==> src/rtl/gate_stim_pkg.sv <==
// gate_stim_pkg: shared state encoding and counter width helper for gate_stim_seq
package gate_stim_pkg;
  typedef enum logic [1:0] {IDLE, RUN, DONE} state_t;
  function automatic int cnt_w(input int n);
    return (n <= 2) ? 1 : $clog2(n);
  endfunction
endpackage

==> src/rtl/gate_ref_check.sv <==
// gate_ref_check: compares sampled gate output with AND of the vector, saturating error count and first-error capture
module gate_ref_check #(
  parameter int N_IN = 2,
  parameter int CW   = 8
) (
  input  logic            clk,
  input  logic            rst,
  input  logic            i_clr,
  input  logic            i_samp,
  input  logic [N_IN-1:0] i_vec,
  input  logic            i_c,
  output logic [CW-1:0]   o_err_cnt,
  output logic [N_IN-1:0] o_err_idx
);
  logic [CW-1:0]   r_cnt;
  logic [N_IN-1:0] r_idx;
  logic            r_seen;
  logic            w_miss;
  assign w_miss    = i_samp && (i_c != &i_vec);
  assign o_err_cnt = r_cnt;
  assign o_err_idx = r_idx;
  always_ff @(posedge clk) begin
    if (rst || i_clr) begin
      r_cnt  <= '0;
      r_idx  <= '0;
      r_seen <= 1'b0;
    end else if (w_miss) begin
      r_cnt <= &r_cnt ? r_cnt : r_cnt + 1'b1;
      if (!r_seen) begin
        r_seen <= 1'b1;
        r_idx  <= i_vec;
      end
    end
  end
endmodule

==> src/rtl/gate_stim_seq.sv <==
// gate_stim_seq: walks all gate input vectors, HOLD cycles each, LOOPS passes per start
// Defining GATE_STIM_CHECK_EN adds the gate_ref_check checker on c; otherwise err outputs stay 0.
module gate_stim_seq
  import gate_stim_pkg::*;
#(
  parameter int N_IN  = 2,
  parameter int HOLD  = 20,
  parameter int LOOPS = 1,
  parameter int CW    = 8
) (
  input  logic            clk,
  input  logic            rst,
  input  logic            start,
  input  logic            stall,
  input  logic            c,
  output logic [N_IN-1:0] vec,
  output logic            valid,
  output logic            busy,
  output logic            done,
  output logic [CW-1:0]   err_cnt,
  output logic [N_IN-1:0] err_idx
);
  localparam int HW = cnt_w(HOLD);
  localparam int LW = cnt_w(LOOPS);
  localparam logic [HW-1:0] HOLD_LAST = HW'(HOLD - 1);
  localparam logic [LW-1:0] LOOP_LAST = LW'(LOOPS - 1);
  state_t          r_state;
  logic [HW-1:0]   r_hold;
  logic [LW-1:0]   r_loop;
  logic [N_IN-1:0] r_vec;
  logic            r_valid;
  logic            r_busy;
  logic            r_done;
  logic            w_hold_end;
  assign w_hold_end = (r_hold == HOLD_LAST);
  assign vec   = r_vec;
  assign valid = r_valid;
  assign busy  = r_busy;
  assign done  = r_done;
  always_ff @(posedge clk) begin
    if (rst) begin
      r_state <= IDLE;
      r_hold  <= '0;
      r_loop  <= '0;
      r_vec   <= '0;
      r_valid <= 1'b0;
      r_busy  <= 1'b0;
      r_done  <= 1'b0;
    end else begin
      r_done <= 1'b0;
      case (r_state)
        IDLE: if (start) begin
          r_state <= RUN;
          r_busy  <= 1'b1;
          r_valid <= 1'b1;
          r_vec   <= '0;
          r_hold  <= '0;
          r_loop  <= '0;
        end
        RUN: if (!stall) begin
          r_hold <= w_hold_end ? '0 : r_hold + 1'b1;
          if (w_hold_end) begin
            r_vec <= r_vec + 1'b1;
            if (&r_vec) begin
              r_loop <= r_loop + 1'b1;
              if (r_loop == LOOP_LAST) begin
                r_state <= DONE;
                r_done  <= 1'b1;
                r_busy  <= 1'b0;
                r_valid <= 1'b0;
              end
            end
          end
        end
        default: r_state <= IDLE;
      endcase
    end
  end
`ifdef GATE_STIM_CHECK_EN
  logic w_clr;
  logic w_samp;
  assign w_clr  = (r_state == IDLE) && start;
  assign w_samp = (r_state == RUN) && !stall && w_hold_end;
  gate_ref_check #(.N_IN(N_IN), .CW(CW)) u_chk (
    .clk      (clk),
    .rst      (rst),
    .i_clr    (w_clr),
    .i_samp   (w_samp),
    .i_vec    (r_vec),
    .i_c      (c),
    .o_err_cnt(err_cnt),
    .o_err_idx(err_idx)
  );
`else
  logic w_unused;
  assign w_unused = c;
  assign err_cnt  = '0;
  assign err_idx  = '0;
`endif
endmodule

==> config.mk <==
export PLATFORM = asap7
export DESIGN_NAME = gate_stim_seq
export DESIGN_NICKNAME = d
export VERILOG_FILES = /design/src/rtl/gate_stim_pkg.sv /design/src/rtl/gate_ref_check.sv /design/src/rtl/gate_stim_seq.sv
export SDC_FILE = /design/constraint.sdc
export NUM_CORES = 1
export LEC_CHECK = 0
export BUFFER_PORTS_ARGS = -buffer_cell BUFx3_ASAP7_75t_R
export CAP_MARGIN = 0
export CORE_MARGIN = 2
export CORE_UTILIZATION = 25
export CORNER = BC
export DETAILED_ROUTE_END_ITERATION = 12
export SYNTH_ARGS = -nofsm -noshare
export SYNTH_HDL_FRONTEND = slang
export SYNTH_HIERARCHICAL = 1
export SYNTH_MINIMUM_KEEP_SIZE = 0
export SYNTH_SLANG_ARGS = --single-unit
==> constraint.sdc <==
# times in ps, capacitances in fF
create_clock -name clk -period 203 [get_ports clk]
set_input_delay 30.45 -clock clk [delete_from_list [all_inputs] [get_ports clk]]
set_output_delay 30.45 -clock clk [all_outputs]
set_load 1 [all_outputs]
After elaboration in Yosys (flattened, before gate mapping)
Cells that the tools add are included. Widths: inputs -> output; s select.

Flip-flop bits (word level): 12. Input port bits: 5. Output and inout bits: 15.

Add/subtract/negate cells: 3. Equal/unequal tests: 7. Muxes and demuxes: 26. Bitwise operators: 3. Reduce and logical (&&, ||, !) cells: 9.

Operator list (number): $mux 2 (8); $mux 5 (3); $mux 1 (10); $ne 2x2->1 const B (5); $pmux 5 s2 (1); $reduce_and 5->1 (2); $pmux 2 s2 (2); $reduce_and 6->1 (1); $add 5x1->5 const B (1); $eq 5x5->1 const B (1); $reduce_or 5->1 (1); $pmux 1 s2 (2); $reduce_and 4->1 (1); $not 1->1 (3); $reduce_and 3->1 (1); $add 2x1->2 const B (1); $eq 2x1->1 const B (1); $logic_not 2->1 (1); $reduce_and 2->1 (1); $reduce_bool 2->1 (1); $add 1x1->1 const B (1).

Logic depth before layout (Yosys ltp)
Gate-level depths: netlist (run 1).

Depth after elaboration: 5. Mapped depth: 6.

Least setup slack after synthesis (run 1)
Ideal clock, no wire load.

Path kind: register -> register. Start point: register r_hold[3]. End point: register r_busy, in the netlist busy. Library setup time: 10.1 ps. Arrival: 150.4 ps. Data required time: 192.9 ps. Setup slack: 42.5 ps. Stages on the path, launching flop included: 6. Buffers on the path: 1. Period minus slack after synthesis: 160.5 ps. Path through: DFFHQNx1 > BUFx6f > NAND2x1 > OR4x2 > OR5x1 > OA211x2.

Word-level cells in the longest chain between the ends: 3.

Ends and longest elaborated chain: start: declaration (line gate_stim_seq.sv:28) `logic [HW-1:0] r_hold;`; start signal: assignment (line gate_stim_seq.sv:61) `r_hold <= w_hold_end ? '0 : r_hold + 1'b1;`; $eq 5x5->1 (line gate_stim_seq.sv:35) `assign w_hold_end = (r_hold == HOLD_LAST);`; $ne 2x2->1 (no source line); $reduce_and 6->1 (no source line); end signal: assignment (line gate_stim_seq.sv:47) `r_busy <= 1'b0;`; end signal: assignment (line gate_stim_seq.sv:54) `r_busy <= 1'b1;`; end signal: assignment (line gate_stim_seq.sv:69) `r_busy <= 1'b0;`; end: declaration (line gate_stim_seq.sv:32) `logic r_busy;`.

No other way between the ends. A chain may end at the register's enable or synchronous reset.

Worst setup path in the final report (run 1)
Start point: register r_hold[2]. End point: register r_hold[4].

Word-level cells in the longest chain between the ends: 4. Elaborated cells between the ends (all ways): 5. Classes of those cells: add/sub (1); eq/ne (1); mux (3).

Ends and longest elaborated chain: $add 5x1->5 / $eq 5x5->1 (equally long branches) (line gate_stim_seq.sv:61, gate_stim_seq.sv:35); $mux 5 (*) (line gate_stim_seq.sv:61); $mux 5 (*) (line gate_stim_seq.sv:60) `RUN: if (!stall) begin`; $pmux 5 s2 (*) (line gate_stim_seq.sv:51) `case (r_state)`.

Mark *: on every way between the ends. The rest lies on a longest branch, timed or not. The select of a mux whose other input is x is not followed.

==> run metrics, run 1 <==
status=completed; number of stages on the worst hold path=3; mean instance size in the synthesized netlist=about 0.12 um^2; number of nets with antenna violations after detailed routing=0; worst hold slack across all endpoints=17.8 ps; number of DRC markers after the initial detailed-route iteration=5; clock latency of the later-clocked register in the worst-skew pair=roughly 30 ps; area delta synth->final=17.4%; Cell Pwr Density=approximately 14000 mW/mm^2; Final Worst Setup Slack=between 40 and 50 ps; number of warnings printed during yosys synthesis=32; synthesis-stage register bit count=12; max-slew headroom at the worst pin=between 80% and 90%; ratio of final minimum period to clock period=79.8%; total gr overflow=0; Sequential Area=~3.5 um^2; number of search-and-repair iterations in the first detailed-routing pass=3; Final Non-Filler Cells=135; data arrival time of the critical path=~190 ps; Antenna diodes=0; worst hold path type=in2reg; sum of M4 wire segment lengths after detailed routing=between 10 and 15 um; worst setup timing slack at the placement stage=between 30 and 40 ps; Clock Tree Buf Depth=2; vias=705; number of hold buffers added after cts=0; core outline area=36.9 um^2; vias in the first global route=approximately 690; most common cell after layout, fill and taps aside=DFFHQNx1; depth of the worst register-to-register path=5; Clock Pin Slew Worst Setup and Hold Paths=15 ps; count of placed standard cells including taps=around 130; total CTS buffers=3; MaxCap Viol Count=0; Max VDD drop=2.21 mV; post-synthesis instance total=82; M2 layer wirelength in the final routing=~70 um; M3 wire length=roughly 100 um; final setup skew=1.65 ps; Final Setup Violations=0; Max Clk Rate=6170 MHz; sequential cell area fraction in the yosys report=35.1%; Root Driver=BUFx2; required time of the critical path=232 ps; wire length of the first global-routing pass=322 um; CTS tree=built; Num Clock Sinks=12; total routing usage reported by global routing=under 10%; count of pins over their slew limit=0; multi-input gate area in the final layout=5.04 um^2; starting utilization of the core area=27.0%; type of destination of the critical path=flip-flop; final sum of negative setup slack=0 ps; detailed-route DRC error count=0; critical setup path kind=reg2reg; Setup crit start kind=flip-flop; number of standard-cell rows in the floorplan=22; H-tree levels=1; die width=10.3 um; WL final=195 um; IO buf count=8; share of cells above drive strength 1=31.9%; Distinct cells, synth=31; final estimated routing congestion in global placement=approximately 0.47; top-level I/O count=20; endpoints failing hold=0; Leak=approximately 6.5 nW; setup repair after global routing missed its margin=false; Post-CTS Setup Inserts=0; most frequent cells in the layout=DFFHQNx1, TIELOx1, BUFx3; post-synthesis instance area=roughly 10 um^2; count of cells resized by post-cts repair=0; Max Fanout on Critical Path=6; largest net degree at the start of global routing=9; die footprint=roughly 110 um^2; half-perimeter wire length after detailed placement=between 150 and 200 um; shortest clock period the worst path allows after layout=about 160 ps; Tightest Pin Transition=just over 40 ps; die outline height=~10 um; fill cell count=roughly 190; WL/cell=~1.4 um; post-DR vias/cell=about 5.2; final layout net count=98
==> worst max-delay path, cell delays in order (launching register included) <==
cell	delay, ps
DFFHQNx1	52
NAND2x1	9
OR4x2	38
OA211x2	29
AO21x1	16
AO21x2	16
==> logic make-up after synthesis <==
kind of cell           synth area share (%)
buffers and inverters                  13.8
and+or+nand+nor                        31.0
other                                 0.439
DFF                                    35.1
AOI/OAI and AO/OA                      19.6
==> worst paths after layout <==
kind,start,end,slack (ps)
worst max-delay path,r_hold[2],r_hold[4],41
worst min-delay path,rst,r_hold[0],18
worst max register to register,r_hold[2],r_hold[4],41
worst min register to register,vec[1],vec[1],39
==> final cells by class <==
| type | instances | share of cell area (%) |
|---|---|---|
| timing repair buffer | 9 | 6.73 |
| tie | 10 | 3.74 |
| multi-input combinational | 48 | 43.1 |
| tap | 44 | 11.0 |
| clock buffer | 3 | 1.87 |
| inverter | 9 | 3.62 |
| sequential | 12 | 29.9 |
==> sequential cells by signal, indices dropped and copies added (netlist names) <==
signal   flops
vec          2
r_state      2
r_hold       5
done         1
r_loop       1
busy         1
==> per-layer routing <==
metal	GRT usage [%]	vias to the layer above	share of wire (%)
M7	0	-	0
M2	4.25	369	36
M1	-	287	-
M6	0	0	0
M4	1.60	17	6.7
M5	0.687	0	3.6
M3	4.83	32	53
==> cells in the mapped netlist <==
master,instances,area [um^2]
AND4x1,3,0.306
OR3x1,3,0.262
AND4x2,1,0.117
NAND2x2,1,0.146
AND2x2,1,0.0875
OR4x1,1,0.102
AO21x2,1,0.102
AOI22x1,1,0.146
AND5x1,2,0.233
NOR2x1,3,0.262
OA21x2,4,0.408
OR5x1,2,0.233
INVx2,2,0.117
BUFx6f,1,0.146
OA211x2,2,0.233
OR2x2,1,0.0875
INVx1,7,0.306
AND3x2,1,0.102
BUFx2,11,0.802
DFFHQNx1,12,3.50
AO22x1,1,0.131
AND2x4,1,0.146
OAI21x1,2,0.233
NAND2x1,5,0.437
AOI211x1,1,0.175
AOI21x1,3,0.350
AO21x1,2,0.175
TIELOx1,1,0.0437
AND3x1,4,0.350
OR3x2,1,0.102
OR4x2,1,0.117
==> through the flow <==
step                      util [%]  area, um^2  total power, mW
after global placement        31.1        11.5            0.123
after floorplan                  -        10.4            0.121
after global routing          31.7        11.7            0.174
after CTS                     31.7        11.7            0.171
after detailed placement      31.1        11.5            0.123
final                         31.7        11.7            0.168
==> power breakdown <==
part	total [mW]	switching, mW	internal (mW)
clock	0.0481	0.0281	0.0200
sequential	0.0934	0.00229	0.0911
combinational	0.0269	0.0150	0.0119
Note: power is estimated with default switching activity, not from simulation.
==> run 2, diff against run 1 <==
clock period = 165 ps   (was 203 ps; I/O delays follow)
==> run 2 against run 1 <==
Against the previous run:
- cell area grew 4.0%
- setup slack worse by 26 ps
- sequential cell count stayed put
- combinational power grew 34%
- core utilization is 1.3 points higher
- sequential share of layout area fell by 1.1 points
- clock-buffer cell count is 1 higher
- maximum frequency up 8.3%
- clock power rose by 63%
- cell count increased by 3.7%
- worst hold slack got worse by 7.5 ps
- routed wire length shrank 3.6%
- critical endpoint unchanged
- largest cell class unchanged
- largest power group unchanged
==> run metrics, run 2 (same netlist as run 1, synthesis figures left out) <==
worst hold path type=in2reg; M3 wire length=93 um; worst hold slack across all endpoints=approximately 10 ps; Cell Pwr Density=between 15000 and 20000 mW/mm^2; Num Clock Sinks=12; Max Clk Rate=6690 MHz; final sum of negative setup slack=0 ps; ratio of final minimum period to clock period=about nine tenths; total gr overflow=0; Antenna diodes=0; number of search-and-repair iterations in the first detailed-routing pass=2; fill cell count=~180; Max Fanout on Critical Path=6; worst setup timing slack at the placement stage=12.8 ps; number of nets with antenna violations after detailed routing=0; Final Total Pwr=approximately 230 uW; critical setup path kind=reg2reg; multi-input gate area in the final layout=5.04 um^2; H-tree levels=1; total routing usage reported by global routing=under 10%; final layout net count=102; shortest clock period the worst path allows after layout=~150 ps; Final Non-Filler Cells=between 100 and 150; count of cells resized by post-cts repair=0; Root Driver=BUFx2; Reg with most FFs=r_hold; max-slew headroom at the worst pin=88.1%; Tightest Pin Transition=~38 ps; count of pins over their slew limit=0; sum of M4 wire segment lengths after detailed routing=~18 um; number of flip-flops under the largest register name=5; clock latency of the later-clocked register in the worst-skew pair=between 30 and 40 ps; most common cell after layout, fill and taps aside=BUFx3; setup repair after global routing missed its margin=false; final estimated routing congestion in global placement=about 0.5; Placed Area=11.8 um^2; Post-CTS Setup Inserts=0; M2 layer wirelength in the final routing=~66 um; wire length of the first global-routing pass=314 um; WL final=between 150 and 200 um; top-level I/O count=20; starting utilization of the core area=a little over a quarter; total CTS buffers=3; CTS tree=built; Leak=7.02 nW; post-DR vias/cell=~5.1; die width=10.3 um; number of DRC markers after the initial detailed-route iteration=13; Clock Tree Buf Depth=2; type of destination of the critical path=flip-flop; number of hold buffers added after cts=0; final setup skew=1.73 ps; final non-filler cell area=~12 um^2; Sequential Area=roughly 3.5 um^2; IO buf count=8; WL/cell=1.34 um; status=completed; core outline area=between 30 and 40 um^2; die outline height=10.3 um; vias=between 700 and 800; data arrival time of the critical path=180 ps; Clock Pin Slew Worst Setup and Hold Paths=around 17 ps; Final Worst Setup Slack=approximately 16 ps; area delta synth->final=22.1%; detailed-route DRC error count=0; number of standard-cell rows in the floorplan=22; endpoints failing hold=0; count of placed standard cells including taps=about 140; most frequent cells in the layout=BUFx3, DFFHQNx1, TIELOx1; Final Setup Violations=0; share of the core filled with cells=between 30% and 40%; share of cells above drive strength 1=about 35%; Setup crit start kind=flip-flop; uppermost metal layer occupied by signal nets=M5; MaxCap Viol Count=0; Max VDD drop=approximately 3.0 mV; vias in the first global route=approximately 680; die footprint=approximately 110 um^2; half-perimeter wire length after detailed placement=between 150 and 200 um; largest net degree at the start of global routing=9; required time of the critical path=196 ps
-- run 2: cell count changes in the layout (fill, tap and decap cells not counted) --
cell,delta
BUFx3,+4
BUFx4f,+1
-- run 2: worst paths after layout --
check / start / end / slack [ps] / cells past startpoint
max: r_hold[2] / r_hold[4] / 16 / 5
min reg2reg: vec[1] / vec[1] / 39 / 1
max reg2reg: r_hold[2] / r_hold[4] / 16 / 5
min: rst / r_hold[0] / 10 / 3
-- run 2: final cells by class --
class,count,area share [%]
inverters,9,3.48
well taps,44,10.6
tie cells,10,3.60
clock buffers,4,2.76
flip-flops and latches,12,28.8
multi-input cells,48,41.5
repair buffers,13,9.35
-- run 2: report_power, final --
group | internal [mW] | switching (mW)
clock network | 0.0390 | 0.0393
registers | 0.112 | 0.00188
logic | 0.0162 | 0.0198
-- run 2: layer usage --
metal	vias to the layer above	track usage (%)
M2	355	4.48
M7	-	0
M4	17	1.63
M3	40	4.35
M5	0	1.11
M6	0	0
M1	296	-
-- run 2: critical path, cell delays in order (launching register included) --
cell and delay (ps):
DFFHQNx1 43, NAND2x1 8, OR4x2 37, OA211x2 29, AO21x1 16, AO21x2 16
==> run 3, diff against run 2 <==
CORE_UTILIZATION = 52   (was 25)
PLACE_DENSITY = 0.79   (was not set)
==> run 3 against run 2 <==
Against the previous run:
- critical path depth unchanged
- via count increased by 0.99%
- first-iteration DRC count increased by 62%
- highest routed layer unchanged
- cell count decreased by 11%
- critical path type unchanged
- core utilization increased by 34 points
- sequential share of layout area increased by 1.2 points
- sequential power about the same
- sequential cell count unchanged
- cell area decreased by 4.1%
- largest cell class unchanged
==> run metrics, run 3 (same netlist as run 1, synthesis figures left out) <==
Final Setup Violations=0; largest net degree at the start of global routing=9; vias=between 700 and 800; startpoint of the worst register-to-register path=r_hold[2]; Clock Pin Slew Worst Setup and Hold Paths=18 ps; worst hold path type=in2reg; total gr overflow=0; Reg with most FFs=r_hold; worst hold slack across all endpoints=10.1 ps; critical setup path kind=reg2reg; number of standard-cell rows in the floorplan=15; WL final=~190 um; stage delay of the slowest cell on the critical path=43 ps; setup repair after global routing missed its margin=false; worst setup timing slack at the placement stage=12.1 ps; number of hold buffers added after cts=0; M3 wire length=between 80 and 90 um; Setup crit start kind=flip-flop; number of stages on the worst hold path=3; top-level I/O count=20; M2 layer wirelength in the final routing=slightly above 70 um; Max Fanout on Critical Path=6; slack of the worst reg-to-reg path=between 10 and 15 ps; die footprint=70.2 um^2; Worst Hold End=r_hold[0]; CP cell instances=NAND2x1 > OR4x2 > OA211x2 > AO21x1 > AO21x2; depth of the worst register-to-register path=5; clock latency of the later-clocked register in the worst-skew pair=approximately 31 ps; core outline area=about 17 um^2; Final Worst Setup Slack=approximately 13 ps; Tightest Pin Transition=around 40 ps; endpoints failing hold=0; wire length of the first global-routing pass=a little over 300 um; Cell Pwr Density=~20000 mW/mm^2; area delta synth->final=17.1%; status=completed; die outline height=~8.4 um; Max VDD drop=4.22 mV; Max Clk Rate=between 6000 and 7000 MHz; total routing usage reported by global routing=3.45%; Post-CTS Setup Inserts=0; half-perimeter wire length after detailed placement=about 160 um; capture point of the worst reg-to-reg path=r_hold[4]; max-slew headroom at the worst pin=between 80 and 90%; most frequent cells in the layout=DFFHQNx1, BUFx3, TIELOx1; required time of the critical path=195 ps; sum of M4 wire segment lengths after detailed routing=roughly 24 um; final sum of negative setup slack=0 ps; IO buf count=8; share of cells above drive strength 1=around a third; Num Clock Sinks=12; data arrival time of the critical path=about 180 ps; count of pins over their slew limit=0; Clock Tree Buf Depth=2; CTS tree=built; WL/cell=roughly 1.5 um; count of cells resized by post-cts repair=0; Root Driver=BUFx2; Antenna diodes=0; MaxCap Viol Count=0; final non-filler cell area=approximately 12 um^2; detailed-route DRC error count=0; final setup skew=1.81 ps; total CTS buffers=3; starting utilization of the core area=56.9%; number of DRC markers after the initial detailed-route iteration=21; final layout net count=~100; number of search-and-repair iterations in the first detailed-routing pass=2; fill cell count=98; Placed Area=11.3 um^2; type of destination of the critical path=flip-flop; die width=8.38 um; final estimated routing congestion in global placement=~0.53; ratio of final minimum period to clock period=91.9%; Min-Delay Startpoint=rst; Max stage delay cell, worst path=DFFHQNx1; shortest clock period the worst path allows after layout=152 ps; number of nets with antenna violations after detailed routing=0; vias in the first global route=708; post-DR vias/cell=between 5 and 6; number of flip-flops under the largest register name=5; H-tree levels=1; Leak=between 6 and 7 nW
[run 3: final cells by class]
| type | instances | area [um^2] | share of cell area [%] |
|---|---|---|---|
| multi-input cells | 48 | 5.04 | 43.3 |
| flip-flops and latches | 12 | 3.50 | 30.0 |
| repair buffers | 12 | 1.05 | 9.00 |
| well taps | 30 | 0.875 | 7.50 |
| tie cells | 10 | 0.437 | 3.75 |
| inverters | 9 | 0.423 | 3.62 |
| clock buffers | 4 | 0.335 | 2.88 |
[run 3: per-stage QoR]
stage               total power, mW  utilization, %  std cells
floorplan                     0.149               -         91
global placement              0.153            64.8        121
detailed placement            0.153            64.8        121
finish                        0.229            66.7        125
CTS                           0.228            66.7        125
global route                  0.236            66.7        125
[run 3: worst max-delay path by stage]
stage	end	from	slack [ps]	depth (start not counted)
floorplan	busy	r_hold[3]	4	5
CTS	r_hold[4]	r_hold[2]	13	5
global placement	busy	r_hold[2]	12	4
detailed placement	busy	r_hold[2]	12	4
global route	r_hold[4]	r_hold[2]	10	5
finish	r_hold[4]	r_hold[2]	13	5
[run 3: routing by layer]
metal	part of all wire [%]	global-route usage (%)
M6	0	0
M4	13	2.48
M3	46	6.41
M2	38	6.88
M7	0	0
M5	3.2	1.20
[run 3: where the power goes]
part,internal (mW),leakage (nW),switching (mW)
clock,0.0390,0.217,0.0398
sequential,0.112,1.96,0.00195
combinational,0.0161,4.74,0.0200
[run 3: worst max-delay path, delay by kind of cell (launching register included)]
family           cells  cell delay, ps
AO/OA/AOI/OAI        3              61
flip-flops           1              43
AND/OR/NAND/NOR      2              45
